[src/rtl/bus_select_encoder_pkg.sv]
// bus_enc_pkg: shared constants for the bus-select encoder.
//   MODE_FIXED / MODE_RR select the arbitration mode.
//   CNT_W_DEF is the default width of the error counter.
package bus_enc_pkg;
    localparam int MODE_FIXED = 0;
    localparam int MODE_RR    = 1;
    localparam int CNT_W_DEF  = 8;
endpackage

[src/rtl/bus_select_encoder_if.sv]
// bus_select_encoder_if: request/select bundle between control unit and encoder.
//   en, hold, req, err_clr               : requester -> encoder
//   code, code_valid, none, multi, err_count : encoder -> bus mux / debug
interface bus_select_encoder_if #(
    parameter int N     = 32,
    parameter int W     = $clog2(N),
    parameter int CNT_W = 8
) ();
    logic             en;
    logic             hold;
    logic [N-1:0]     req;
    logic             err_clr;
    logic [W-1:0]     code;
    logic             code_valid;
    logic             none;
    logic             multi;
    logic [CNT_W-1:0] err_count;

    modport master (
        output en, hold, req, err_clr,
        input  code, code_valid, none, multi, err_count
    );

    modport slave (
        input  en, hold, req, err_clr,
        output code, code_valid, none, multi, err_count
    );
endinterface

[src/rtl/bus_select_encoder_rr_pick.sv]
// rr_pick: first set bit of req at or above start, wrapping from N-1 to 0.
//   req   : request vector
//   start : search origin
//   idx   : winning index (0 when req is empty)
//   any   : req has at least one bit set
module rr_pick #(
    parameter int N = 32,
    parameter int W = $clog2(N)
) (
    input  logic [N-1:0] req,
    input  logic [W-1:0] start,
    output logic [W-1:0] idx,
    output logic         any
);
    int   j;
    logic found;

    assign any = |req;

    always_comb begin
        idx   = '0;
        found = 1'b0;
        j     = 0;
        for (int k = 0; k < N; k++) begin
            j = int'(start) + k;
            j = (j >= N) ? j - N : j;
            if (!found && req[j]) begin
                idx   = W'(j);
                found = 1'b1;
            end
        end
    end
endmodule

[src/rtl/bus_select_encoder.sv]
// bus_select_encoder: registered one-hot/multi-hot request to bus-mux select code.
//   clock : rising-edge clock
//   clear : asynchronous active-low reset
//   bus   : slave side of bus_select_encoder_if (en/hold/req/err_clr in,
//           code/code_valid/none/multi/err_count out, all registered)
module bus_select_encoder
    import bus_enc_pkg::*;
#(
    parameter int N     = 32,
    parameter int W     = $clog2(N),
    parameter int MODE  = MODE_FIXED,
    parameter int CNT_W = CNT_W_DEF
) (
    input  logic                  clock,
    input  logic                  clear,
    bus_select_encoder_if.slave   bus
);
    logic [W-1:0]     code_q, code_d, ptr_q, ptr_d, start, idx, idx_nxt;
    logic             valid_q, valid_d, none_q, none_d, multi_q, multi_d;
    logic [CNT_W-1:0] cnt_q, cnt_d;
    logic             any, multi_hot;

    // Fixed priority is round-robin search anchored at 0.
    assign start = (MODE == MODE_RR) ? ptr_q : '0;

    rr_pick #(.N(N), .W(W)) u_pick (
        .req   (bus.req),
        .start (start),
        .idx   (idx),
        .any   (any)
    );

    // Clearing the lowest set bit leaves something only if two or more were set.
    assign multi_hot = |(bus.req & (bus.req - 1'b1));
    assign idx_nxt   = (idx == W'(N - 1)) ? '0 : idx + 1'b1;

    always_comb begin
        code_d  = code_q;
        ptr_d   = ptr_q;
        valid_d = valid_q;
        none_d  = none_q;
        multi_d = multi_q;
        cnt_d   = cnt_q;
        if (!bus.hold) begin
            valid_d = bus.en && any;
            none_d  = bus.en && !any;
            multi_d = bus.en && multi_hot;
            if (bus.en && any) begin
                code_d = idx;
                ptr_d  = (MODE == MODE_RR) ? idx_nxt : '0;
            end
            if (bus.en && multi_hot && cnt_q != '1)
                cnt_d = cnt_q + 1'b1;
        end
        if (bus.err_clr)
            cnt_d = '0;
    end

    always_ff @(posedge clock or negedge clear) begin
        if (!clear) begin
            code_q  <= '0;
            ptr_q   <= '0;
            valid_q <= 1'b0;
            none_q  <= 1'b0;
            multi_q <= 1'b0;
            cnt_q   <= '0;
        end else begin
            code_q  <= code_d;
            ptr_q   <= ptr_d;
            valid_q <= valid_d;
            none_q  <= none_d;
            multi_q <= multi_d;
            cnt_q   <= cnt_d;
        end
    end

    assign bus.code       = code_q;
    assign bus.code_valid = valid_q;
    assign bus.none       = none_q;
    assign bus.multi      = multi_q;
    assign bus.err_count  = cnt_q;
endmodule

[src/flat_wrapper.sv]
// flat-port wrapper written by rule: the top's interface ports become plain ports
module bus_select_encoder_flat import bus_enc_pkg::*;
#(
    parameter int N     = 32,
    parameter int W     = $clog2(N),
    parameter int MODE  = MODE_FIXED,
    parameter int CNT_W = CNT_W_DEF
)
  (clock, clear, bus_en, bus_hold, bus_req, bus_err_clr, bus_code, bus_code_valid, bus_none, bus_multi, bus_err_count);
  bus_select_encoder_if #(.N(N), .W(W), .CNT_W(CNT_W)) bus_i ();
  input  logic clock;
  input  logic clear;
  input wire logic [$bits(bus_i.en)-1:0] bus_en;
  input wire logic [$bits(bus_i.hold)-1:0] bus_hold;
  input wire logic [$bits(bus_i.req)-1:0] bus_req;
  input wire logic [$bits(bus_i.err_clr)-1:0] bus_err_clr;
  output wire logic [$bits(bus_i.code)-1:0] bus_code;
  output wire logic [$bits(bus_i.code_valid)-1:0] bus_code_valid;
  output wire logic [$bits(bus_i.none)-1:0] bus_none;
  output wire logic [$bits(bus_i.multi)-1:0] bus_multi;
  output wire logic [$bits(bus_i.err_count)-1:0] bus_err_count;
  assign bus_i.en = bus_en;
  assign bus_i.hold = bus_hold;
  assign bus_i.req = bus_req;
  assign bus_i.err_clr = bus_err_clr;
  assign bus_code = bus_i.code;
  assign bus_code_valid = bus_i.code_valid;
  assign bus_none = bus_i.none;
  assign bus_multi = bus_i.multi;
  assign bus_err_count = bus_i.err_count;
  bus_select_encoder #(.N(N), .W(W), .MODE(MODE), .CNT_W(CNT_W)) u_core (.clock(clock), .clear(clear), .bus(bus_i));
endmodule
[config.mk]
export PLATFORM = asap7
export DESIGN_NAME = bus_select_encoder_flat
export DESIGN_NICKNAME = d
export VERILOG_FILES = /design/src/rtl/bus_select_encoder_pkg.sv /design/src/rtl/bus_select_encoder_if.sv /design/src/rtl/bus_select_encoder_rr_pick.sv /design/src/rtl/bus_select_encoder.sv /design/src/flat_wrapper.sv
export SDC_FILE = /design/constraint.sdc
export NUM_CORES = 1
export LEC_CHECK = 0
export ABC_AREA = 1
export BUFFER_PORTS_ARGS = -buffer_cell BUFx4_ASAP7_75t_R
export CAP_MARGIN = 5
export CELL_PAD_IN_SITES_DETAIL_PLACEMENT = 1
export CELL_PAD_IN_SITES_GLOBAL_PLACEMENT = 2
export CORE_ASPECT_RATIO = 0.75
export CORE_MARGIN = 3
export CORE_UTILIZATION = 34
export CORNER = BC
export CTS_CLUSTER_SIZE = 12
export DETAILED_ROUTE_END_ITERATION = 10
export PLACE_DENSITY_LB_ADDON = 0.08
export SYNTH_ARGS = -nofsm -noshare
export SYNTH_HDL_FRONTEND = slang
export SYNTH_SLANG_ARGS = --single-unit
[constraint.sdc]
# times in ps, capacitances in fF
create_clock -name clock -period 270 [get_ports clock]
set_clock_uncertainty 5 [all_clocks]
set_input_delay 13.5 -clock clock [delete_from_list [all_inputs] [get_ports clock]]
set_output_delay 13.5 -clock clock [all_outputs]
set_load 10 [all_outputs]
---- Yosys cells after proc, flatten, opt, wreduce, memory -nomap -nowiden ----
Index checks and enable logic that the tools add are counted.
operators by class
  bitwise logic cells ..................... 2
  $add $sub $neg .......................... 2
  eq/ne operators ......................... 2
  reduce and logical (&&, ||, !) cells .... 72
  mux-type cells .......................... 65
operator list
  cell                                                                      count
  5-bit two-way mux                                                         30
  32-bit OR reduction                                                       2
  1-bit logical AND                                                         35
  32-bit bitwise AND                                                        1
  1-bit logical NOT                                                         32
  1-bit two-way mux                                                         32
  32-bit by 1-bit subtractor with 32-bit output (second input constant)     1
  8-bit two-way mux                                                         3
  8-bit by 1-bit adder with 8-bit output (second input constant)            1
  8-bit inequality test (second input constant)                             1
  2-bit AND reduction                                                       2
  2-bit by 1-bit inequality test with 1-bit output (second input constant)  1
  2-bit nonzero test                                                        1
  1-bit NOT                                                                 1
word-level totals
  input bits .............................. 37
  register bits ........................... 16
  logic and storage cells ................. 148
  output and inout port bits .............. 16

---- Logic depth before layout (Yosys ltp) ----
Gate-level depths: netlist of run 1.
  depth after elaboration ................. 94
  depth in mapped cells ................... 14

---- Hierarchy ----
From an unflattened synthesis of run 1, not the netlist that was laid out.
unflattened totals
  cells, all modules ...................... 1266
  area total of the unflattened synthesis .. 128.158 um2
modules (own cells, without submodules)
  module              times used  cells each  area an instance (um2)
  rr_pick             1           958         96.665
  bus_select_encoder  1           308         31.493

---- Worst setup path before layout of run 1 ----
Ideal clock, no wire load.
  kind .................................... register to register
  start point ............................. register u_core.cnt_q[2], in the netlist u_core.bus.err_count[2]
  end point ............................... register u_core.cnt_q[0], in the netlist u_core.bus.err_count[0]
  required time ........................... 250.0 ps
  buffers on the path ..................... 0
  setup slack ............................. 19.0 ps
  stages on the path, launching flop included .. 9
  library setup time ...................... 15.0 ps
  arrival time ............................ 231.0 ps
  path through ............................ DFFASRHQNx1 INVx1 AND3x1 AND3x1 AND3x1 INVx1 NAND2x2 OAI21x1 NOR2x2
between the ends
  word-level cells in the longest chain between the ends .. 4
RTL lines
  element                               RTL line                  text
  start, declared                       bus_select_encoder.sv:20  logic [CNT_W-1:0] cnt_q, cnt_d;
  start signal, assigned                bus_select_encoder.sv:73  cnt_q <= cnt_d;
  8-bit inequality test                 bus_select_encoder.sv:52  if (bus.en && multi_hot && cnt_q != '1)
  1-bit logical AND                     bus_select_encoder.sv:52
  2-bit nonzero test (no source line)   n/a
  2-bit AND reduction (no source line)  n/a
No other way between the ends.
A chain may end at the register's enable or synchronous reset.

---- Worst setup path in the final report of run 1 ----
  start point ............................. register u_core.cnt_q[1], in the netlist u_core.bus.err_count[1]
  end point ............................... register u_core.cnt_q[0], in the netlist u_core.bus.err_count[0]
The elaborated chain is that of the path after synthesis.

==> out/metrics.yaml, run 1 <==
antenna_cells: 0
synth_compound_area_share_pct: 21.3
seq_area_frac_synth_pct: 17.0
regArea_um2: 6.07
grt_setup_unrepaired: "no"
route.vias.total: 3064
synth_xor_area_share_pct: 0.451
final_nets: 462
maxCapViolations: 0
pre_cts_slack_ps: 11.1
post-dp-hpwl_um: 962
crit_top_cell: "AND3x1"
worst_pin_slew_ps: 58.1
cts_made_buffers: 3
p_seq_share_pct: 24.7
grt_max_degree: 17
synth_area_leaders: "NAND2x1 (19%), NOR2x1 (18%), DFFASRHQNx1 (17%)"
initial_core_util_pct: 36.1
fmax_ghz: 4.06
switching_share_pct: 43.4
gp_congestion: 0.573
pwr-share-clk_pct: 25.4
synth_comb_area_leader: "simple AND/OR/NAND/NOR gates"
row_count: 31
vdd_drop_max_mv: 1.84
cts_tree: "built"
cp-end-kind: "flop"
area_growth_pct: 24.9
netSwitchingPower_mw: 0.126
synthSimpleGateAreaFrac_pct: 53.3
clk_pin_slew_ps: 15
p_comb_share_pct: 49.8
grt_pass1_vias: 2942
start_kind: "flop"
ys_ff_latch: 16
multi_input_area_um2: 26.7
num-fill-cells: 730
synth_top_cell_by_area: "NAND2x1"
drc: 0
root_buffer: "BUFx4"
critPathMaxFanout: 5
worst_slack_ps: 23.5
cts_max_path_buffers: 2
cp_cell_sequence: "NOR2x1, AND3x1, AND3x1, AND3x1, INVx1, NAND2x2, OAI21x1, NOR2x2"
timing.critical_path.slowest_cell_delay_ps: 50
port_buffers: 52
fin_cells: 486
grt_first_pass_wirelength_mm: 1.64
syn_avg_cell_area_um2: 0.103
die-area_um2: 265
hold_slack_ps: 0.281
dp_cells: 475
leakage_nw: 24.9
finalSetupTns_ps: 0
crit_buf_inv: 1
synthFlopType: "DFFASRHQNx1"
io_pins: 53
hold_violations: 0
synthDistinctLibCells: 28
fin_crit_ps: 247
wl_per_cell_um: 2.18
status: "finished clean"
powerDensity_nw_per_um2: 6540
crit_type: "reg -> reg"
final_area_um2: 44.5
drive_above_1_share_pct: 21.9
synth_cells: 345
yosysTopAreaCellShare_pct: 19.2
placed_cell_area_um2: 43.5
synth-warning-count: 1
relSlewSlack_pct: 81.9
clock_latency_ps: 38
slowest_stage: "DFFASRHQNx1"
postCtsSetupRepairBufs: 0
cp.required_ps: 292
syn_area_um2: 35.6
setup_violations: 0
htree_levels: 1
core_area_um2: 98.5
clock-sinks: 16
critical_path_arrival_ps: 268
die_height_um: 14.9
vias_per_cell: 6.30
drt_iter0_markers: 61
ant_nets: 0
drv_slew: 0
synth_fa_ha_area_share_pct: 0
post-route-period-util_pct: 91.3
grt.total_usage_pct: 4.83
grt.overflow.total: 0
crit_family: "simple AND/OR/NAND/NOR gates"
p_int_mw: 0.164
dieWidth_um: 17.8
dr.pass1.iters: 4
synthArstFlopShare_pct: 100
hp-class: "in -> async"
wl_mm: 1.06
## cells in the final DEF (no fill, tap or decap), types with 2 or more instances in the layout
master and instances:
AND2x2 7, AND3x1 12, AND4x1 4, AO21x1 10
AO32x1 3, AOI21x1 15, AOI22x1 5, BUFx2 7
BUFx3 4, BUFx4 55, DFFASRHQNx1 16, INVx1 58
NAND2x1 78, NAND2x2 5, NAND3x1 8, NOR2x1 74
NOR2x2 5, NOR3x1 2, OA21x2 5, OAI21x1 25
OR4x1 2, TIEHIx1 16
## repair_timing
| action | 4_1_cts | 5_1_grt |
|---|---|---|
| hold buffers | 7 | 0 |
| endpoints found under the hold margin | 25 | 0 |
| resized for setup | 0 | 0 |
## kinds of logic (layout without fill, tap and decap cells)
group | after synthesis | count (layout)
other | 1 | 16
buffers and inverters | 61 | 125
and+or+nand+nor | 200 | 200
xor gates and xnor gates | 1 | 1
DFF | 16 | 16
AOI/OAI and AO/OA | 66 | 66
## power groups by stage
stage	combinational, mW	clock (mW)	sequential [mW]
6_report	0.145	0.0740	0.0719
5_1_grt	0.152	0.0789	0.0722
4_1_cts	0.147	0.0758	0.0720
3_5_place_dp	0.144	0	0.0736
3_3_place_gp	0.144	0	0.0734
2_1_floorplan	0.0909	0	0.0733
## final cells by class
| class | count | share of cell area (%) |
|---|---|---|
| Clock buffer | 4 | 1.08 |
| Inverter | 58 | 5.70 |
| Multi-Input combinational cell | 267 | 60.1 |
| Sequential cell | 16 | 13.6 |
| Tap cell | 62 | 4.07 |
| Tie cell | 16 | 1.57 |
| Timing Repair Buffer | 63 | 13.9 |
## Yosys cell counts, types with 2 or more instances
library cell and instances:
NAND2x1 78, NOR2x1 74, INVx1 58, OAI21x1 25
DFFASRHQNx1 16, AOI21x1 15, AND3x1 12, AO21x1 10
NAND3x1 8, AND2x2 7, AOI22x1 5, NAND2x2 5
NOR2x2 5, OA21x2 5, AND4x1 4, AO32x1 3
BUFx2 2, NOR3x1 2, OR4x1 2
## worst reg2reg max path: cells and delay by family, from the launching register on
family | cells | stage delay, ps
AOI/OAI and AO/OA | 1 | 14
DFF | 1 | 50
buffers and inverters | 1 | 26
and+or+nand+nor | 6 | 140
## path summary, 6_finish.rpt
kind	from	endpoint	slack (ps)	cells after the start
hold / removal	clear	u_core.bus.err_count[4]	0.3	3
min in group clock	bus_hold	u_core.bus.none	2	3
setup reg to reg	u_core.bus.err_count[1]	u_core.bus.err_count[0]	23	8
hold reg to reg	u_core.bus.code[4]	u_core.bus.code[4]	35	1
max in group asynchronous	clear	u_core.bus.code[0]	244	3
setup / recovery	u_core.bus.err_count[1]	u_core.bus.err_count[0]	23	8
## sequential cells by signal, indices dropped and copies added, names as in the netlist
signal and flops:
u_core.bus.none 1, u_core.bus.code 5, u_core.bus.code_valid 1, u_core.bus.multi 1
u_core.bus.err_count 8
## layer usage
metal,global-route usage (%),part of all wire (%),wire [um],vias to the layer above
M7,0,0,0,-
M1,-,-,-,1232
M2,11.7,44,470,1651
M4,1.93,8.9,94,36
M6,0,0,0,0
M3,8.14,41,434,145
M5,1.90,5.8,62,0
## per-stage QoR
| step | total power, mW | util (%) |
|---|---|---|
| after detailed placement | 0.218 | 44.1 |
| after global routing | 0.303 | 45.1 |
| final | 0.291 | 45.1 |
| after CTS | 0.294 | 45.1 |
| after global placement | 0.217 | 44.1 |
| after floorplan | 0.164 | - |
No activity file was read; power rests on OpenSTA's default activity.
==> inputs of run 2 (changes only) <==
--- a/config.mk
+++ b/config.mk
@@ -5,14 +5,12 @@
 export SDC_FILE = /design/constraint.sdc
 export NUM_CORES = 1
 export LEC_CHECK = 0
-export ABC_AREA = 1
 export BUFFER_PORTS_ARGS = -buffer_cell BUFx4_ASAP7_75t_R
 export CAP_MARGIN = 5
 export CELL_PAD_IN_SITES_DETAIL_PLACEMENT = 1
 export CELL_PAD_IN_SITES_GLOBAL_PLACEMENT = 2
-export CORE_ASPECT_RATIO = 0.75
 export CORE_MARGIN = 3
-export CORE_UTILIZATION = 34
+export CORE_UTILIZATION = 33
 export CORNER = BC
 export CTS_CLUSTER_SIZE = 12
 export DETAILED_ROUTE_END_ITERATION = 10
==> out/metrics.yaml, run 2 <==
grt_max_degree: 17  # unchanged
post-dp-hpwl_um: 799  # -17%
relSlewSlack_pct: 83.6  # +1.7 points
final_common_cell: "BUFx3"
total_power_mw: 0.234  # -19%
clk_pin_slew_ps: 19  # +4 ps
port_buffers: 52  # unchanged
p_comb_share_pct: 53.7  # +3.9 points
drv_slew: 0  # unchanged
worst-r2r-cell-count: 8  # unchanged
synthArstFlopShare_pct: 100  # unchanged
synthSimpleGateAreaFrac_pct: 40.5  # -13 points
synth_fa_ha_area_share_pct: 0.496  # +0.50 points
drc: 0  # unchanged
fin_crit_ps: 264  # +17.4 ps
synth_top_cell_by_area: "DFFASRHQNx1"
start_kind: "input pin"
syn_area_um2: 26.4  # -26%
crit_type: "in -> reg"
cts_max_path_buffers: 2  # unchanged
post-route-period-util_pct: 97.8  # +6.5 points
leakage_nw: 24.4  # -2.0%
root_buffer: "BUFx2"
grt.total_usage_pct: 4.90  # +0.072 points
wl_um: 930  # -12%
synthFlopType: "DFFASRHQNx1"
syn_avg_cell_area_um2: 0.115  # +12%
seq_area_frac_synth_pct: 22.9  # +5.9 points
powerDensity_nw_per_um2: 5950  # -9.0%
hp-start: "bus_req[31]"
cp_cell_sequence: "BUFx4, OR5x1, OR4x1, BUFx3, OR3x1, AO22x1, AO221x1, OA211x2, NAND2x1, AND3x2"
hold_violations: 0  # unchanged
final_nets: 395  # -15%
cts_tree: "built"
worst_pin_slew_ps: 52.5  # -5.56 ps
row_count: 32  # +3.2%
setup_violations: 0  # unchanged
antenna_cells: 0  # unchanged
dp_cells: 409  # -14%
synth_common_cells: "INVx1 (38), OR4x1 (24), NOR2x1 (19), OR3x1 (17), DFFASRHQNx1 (16)"
finalSetupTns_ps: 0  # unchanged
core_area_um2: 77.0  # -22%
final_cell_mix: "BUFx3 (55), BUFx4 (52), INVx1 (38)"
timing.critical_path.slowest_cell_delay_ps: 40  # -9 ps
synth-warning-count: 1  # unchanged
htree_levels: 1  # unchanged
vdd_drop_max_mv: 2.13  # +16%
hold_end: "u_core.bus.none"
cts_made_buffers: 3  # unchanged
drive_above_1_share_pct: 49.2  # +27 points
reg2reg_slack_ps: 31  # +7 ps
critical_path_arrival_ps: 277  # +9 ps
netSwitchingPower_mw: 0.0920  # -27%
status: "finished clean"
cp-end-kind: "flop"
clock_latency_ps: 31  # -7 ps
critPathMaxFanout: 7  # +2
gp_congestion: 0.580  # +1.1%
grt_first_pass_wirelength_mm: 1.43  # -13%
die-area_um2: 224  # -16%
synth_area_leaders: "DFFASRHQNx1 (23%), OR4x1 (9.3%), OA31x2 (6.6%)"
synth.most_common_cell: "INVx1"
drt_iter0_markers: 46  # -25%
area_growth_pct: 49.0
p_int_mw: 0.142  # -13%
p_seq_share_pct: 28.8  # +4.1 points
grt_setup_unrepaired: "no"
synth_cells: 229  # -34%
switching_share_pct: 39.3  # -4.2 points
hold_slack_ps: 5.27  # +4.99 ps
dieWidth_um: 15.0  # -16%
synth_xor_area_share_pct: 0  # -0.45 points
regArea_um2: 6.07  # unchanged
wl_per_cell_um: 2.21  # +1.4%
die_height_um: 15.0  # +0.62%
initial_core_util_pct: 34.4  # -1.8 points
pwr-share-clk_pct: 17.5  # -7.9 points
ys_ff_latch: 16  # unchanged
multi_input_area_um2: 18.3  # -32%
largest_reg_flops: 8  # unchanged
grt.overflow.total: 0  # unchanged
synth_compound_area_share_pct: 27.6  # +6.4 points
reg2reg_from: "u_core.bus.err_count[1]"
hp-class: "in -> reg"
synthDistinctLibCells: 30  # +7.1%
route.vias.total: 2769  # -9.6%
vias_per_cell: 6.59  # +4.6%
num-fill-cells: 595  # -18%
maxCapViolations: 0  # unchanged
hold_depth: 3
fin_cells: 420  # -14%
r2r-end: "u_core.bus.err_count[2]"
ant_nets: 0  # unchanged
grt_pass1_vias: 2657  # -9.7%
cp.required_ps: 283  # -9 ps
clock-sinks: 16  # unchanged
dr.pass1.iters: 4  # unchanged
yosysTopAreaCellShare_pct: 22.9  # +3.8 points
slowest_stage: "OR5x1"
synth_comb_area_leader: "simple AND/OR/NAND/NOR gates"
fmax_ghz: 3.79  # -6.6%
io_pins: 53  # unchanged
[run 2: worst max path at each step]
| stage | from | endpoint | slack [ps] | depth (start not counted) |
|---|---|---|---|---|
| 4_1_cts | bus_req[2] | u_core.bus.err_count[1] | 7 | 10 |
| 6_report | bus_req[2] | u_core.bus.err_count[1] | 6 | 10 |
| 3_5_place_dp | bus_req[1] | u_core.bus.err_count[3] | -38 | 10 |
| 3_3_place_gp | bus_req[1] | u_core.bus.err_count[1] | -38 | 10 |
| 2_1_floorplan | bus_req[2] | u_core.bus.err_count[4] | -2 | 10 |
| 5_1_grt | bus_req[2] | u_core.bus.err_count[3] | 0.5 | 10 |
[run 2: cell type report]
type	count	area share, %
inverters	38	4.22
clock buffers	3	0.555
repair buffers	113	27.0
well taps	64	4.74
flip-flops and latches	16	15.4
multi-input cells	170	46.4
tie cells	16	1.78
[run 2: power groups by stage]
stage | clock (mW) | combinational (mW) | sequential [mW]
2_1_floorplan | 0 | 0.0609 | 0.0691
3_3_place_gp | 0 | 0.124 | 0.0692
3_5_place_dp | 0 | 0.124 | 0.0693
4_1_cts | 0.0430 | 0.127 | 0.0674
5_1_grt | 0.0443 | 0.131 | 0.0676
6_report | 0.0411 | 0.126 | 0.0674
[run 2: kinds of logic after synthesis]
logic type      after synthesis
simple gates                111
compound gates               57
buf+inv                      43
flops                        16
fa+ha+maj                     1
other cells                   1
[run 2: repair_timing]
item / 4_1_cts / 5_1_grt
resized for setup: 1 / 0
pin swaps: 3 / 3
gates cloned: 1 / 0
setup buffers: 1 / 1
hold buffers: 5 / 0
setup endpoints to repair: 5 / 3
endpoints found under the hold margin: 21 / 0
[run 2: worst max-delay path: cells and delay by family]
family / cells / cell delay, ps
AO/OA/AOI/OAI: 3 / 87
AND/OR/NAND/NOR: 5 / 133
buffers and inverters: 2 / 39
[run 2: layer usage]
metal	up-vias	global-route usage [%]	routed length, um
M5	0	1.48	45
M1	1095	-	-
M6	0	0	0
M3	138	9.31	416
M2	1506	11.1	378
M4	30	1.92	90
M7	-	0	0
[run 2: stage by stage]
step	setup WS [ps]	cell area (um^2)	utilization, %
floorplan	-2.09	27.1	-
global placement	-37.7	38.5	50.0
detailed placement	-38.3	38.5	50.0
CTS	6.95	39.3	51.1
global route	0.492	39.4	51.2
finish	6.05	39.4	51.2
==> inputs of run 3 (changes only) <==
--- a/config.mk
+++ b/config.mk
@@ -9,6 +9,7 @@
 export CAP_MARGIN = 5
 export CELL_PAD_IN_SITES_DETAIL_PLACEMENT = 1
 export CELL_PAD_IN_SITES_GLOBAL_PLACEMENT = 2
+export CORE_ASPECT_RATIO = 0.7
 export CORE_MARGIN = 3
 export CORE_UTILIZATION = 33
 export CORNER = BC
==> out/metrics.yaml, run 3 (synthesized netlist as in run 2, its figures left out) <==
wl_per_cell_um: 2.35  # +5.9%
die_height_um: 13.5  # -9.8%
grt_first_pass_wirelength_mm: 1.42  # -0.56%
timing.critical_path.slowest_cell_delay_ps: 43  # +3 ps
row_count: 26  # -19%
grt_setup_unrepaired: "no"
grt_pass1_vias: 2577  # -3.0%
cp-end-kind: "flop"
crit_buf_inv: 2  # unchanged
port_buffers: 52  # unchanged
r2r-end: "u_core.bus.err_count[1]"
hold_end: "u_core.bus.none"
hp-start: "bus_req[31]"
drt_iter0_markers: 53  # +15%
leakage_nw: 24.1  # -1.1%
crit_family: "simple AND/OR/NAND/NOR gates"
routed-wl-m4_um: 141  # +57%
dp_cells: 393  # -3.9%
crit_top_cell: "OR4x1"
setup_violations: 0  # unchanged
clock-sinks: 16  # unchanged
die-area_um2: 225  # +0.77%
maxCapViolations: 0  # unchanged
grt.total_usage_pct: 4.94  # +0.040 points
pre_cts_slack_ps: -27.9  # +10.4 ps
grt.overflow.total: 0  # unchanged
core_area_um2: 74.7  # -3.0%
vdd_drop_max_mv: 2.97  # +39%
largest_reg_flops: 8  # unchanged
wl_m3_um: 340  # -18%
final_area_um2: 38.8  # -1.6%
final_common_cell: "BUFx4"
ant_nets: 0  # unchanged
gp_congestion: 0.570  # -1.6%
hold_slack_ps: 0.747  # -4.52 ps
finalSetupTns_ps: 0  # unchanged
cts_tree: "built"
route.vias.total: 2842  # +2.6%
post-route-period-util_pct: 97.4  # -0.36 points
crit_type: "in -> reg"
start_kind: "input pin"
drive_above_1_share_pct: 48.0  # -1.2 points
drc: 0  # unchanged
hp-class: "in -> reg"
relSlewSlack_pct: 82.7  # -0.88 points
htree_levels: 1  # unchanged
root_buffer: "BUFx4"
final_nets: 388  # -1.8%
fmax_ghz: 3.80  # +0.37%
hold_depth: 3  # unchanged
placed_cell_area_um2: 37.9  # -1.5%
final_cell_mix: "BUFx4 (55), BUFx3 (47), INVx1 (38)"
slowest_stage: "OR3x1"
worst_slack_ps: 7.02  # +0.973 ps
clock_latency_ps: 38  # +7 ps
worstSetupStartpoint: "bus_req[0]"
fin_cells: 402  # -4.3%
area_growth_pct: 46.6
worst-r2r-cell-count: 8  # unchanged
dieWidth_um: 16.7  # +12%
critPathMaxFanout: 11  # +4
wl_m2_um: 410  # +8.5%
cts_resized: 0  # -1
postCtsSetupRepairBufs: 0  # -1
cts_made_buffers: 3  # unchanged
cts_hold_buffers: 5  # unchanged
final_core_util_pct: 51.9  # +0.74 points
io_pins: 53  # unchanged
cp.required_ps: 290  # +7 ps
num-fill-cells: 577  # -3.0%
fin_crit_ps: 263  # -0.973 ps
drv_slew: 0  # unchanged
hold_violations: 0  # unchanged
vias_per_cell: 7.07  # +7.2%
powerDensity_nw_per_um2: 6810  # +14%
worst_pin_slew_ps: 55.3  # +2.83 ps
grt_max_degree: 17  # unchanged
initial_core_util_pct: 35.4  # +1.1 points
reg2reg_from: "u_core.bus.err_count[1]"
cts_max_path_buffers: 2  # unchanged
total_power_mw: 0.264  # +13%
critical_path_arrival_ps: 283  # +6 ps
post-dp-hpwl_um: 826  # +3.4%
status: "finished clean"
dr.pass1.iters: 3  # -1
antenna_cells: 0  # unchanged
clk_pin_slew_ps: 15  # -5 ps
reg2reg_slack_ps: 25  # -6 ps
cp_cell_sequence: "BUFx4, BUFx6f, OR4x1, OR3x1, OA21x2, OR5x1, OR4x1, OA211x2, NAND2x1, AND3x2"
wl_um: 943  # +1.4%
-- run 3: cell count changes in the layout (fill, tap and decap cells not counted) --
cell	change
BUFx3	-8
BUFx2	-3
BUFx4	+3
BUFx6f	+2
BUFx8	+1
OA211x2	-1
OR3x1	+1
OR3x2	-1
-- run 3: worst register-to-register path: stages, from the launching register on --
cell	delay, ps
DFFASRHQNx1	47
NOR2x1	20
AND2x2	25
NAND2x1	8
OR3x1	26
OR3x1	23
OA211x2	44
NAND2x1	16
AND3x2	21
-- run 3: how the worst max path moves through the flow --
stage          cells past startpoint  slack (ps)                 endpoint
2_1_floorplan                     10          -2  u_core.bus.err_count[4]
3_3_place_gp                      10         -26  u_core.bus.err_count[1]
3_5_place_dp                      10         -28  u_core.bus.err_count[1]
4_1_cts                           10          12  u_core.bus.err_count[1]
5_1_grt                           10           3  u_core.bus.err_count[1]
6_report                          10           7  u_core.bus.err_count[1]
-- run 3: layout make-up --
type / instances / area (um^2) / share of cell area (%)
Tie cell: 16 / 0.700 / 1.80
Clock buffer: 4 / 0.481 / 1.24
Timing Repair Buffer: 107 / 10.2 / 26.4
Multi-Input combinational cell: 169 / 18.1 / 46.8
Sequential cell: 16 / 6.07 / 15.6
Tap cell: 52 / 1.52 / 3.91
Inverter: 38 / 1.66 / 4.29
-- run 3: power by group --
part	switching, mW	internal (mW)	leakage [nW]
logic	0.0642	0.0602	22.0
registers	0.00168	0.0659	1.72
clock network	0.0289	0.0432	0.381
-- run 3: routing by layer --
metal | global-route usage (%) | part of all wire (%)
M2 | 12.5 | 43
M3 | 7.37 | 36
M4 | 2.84 | 15
M5 | 1.52 | 5.3
M6 | 0 | 0
M7 | 0 | 0
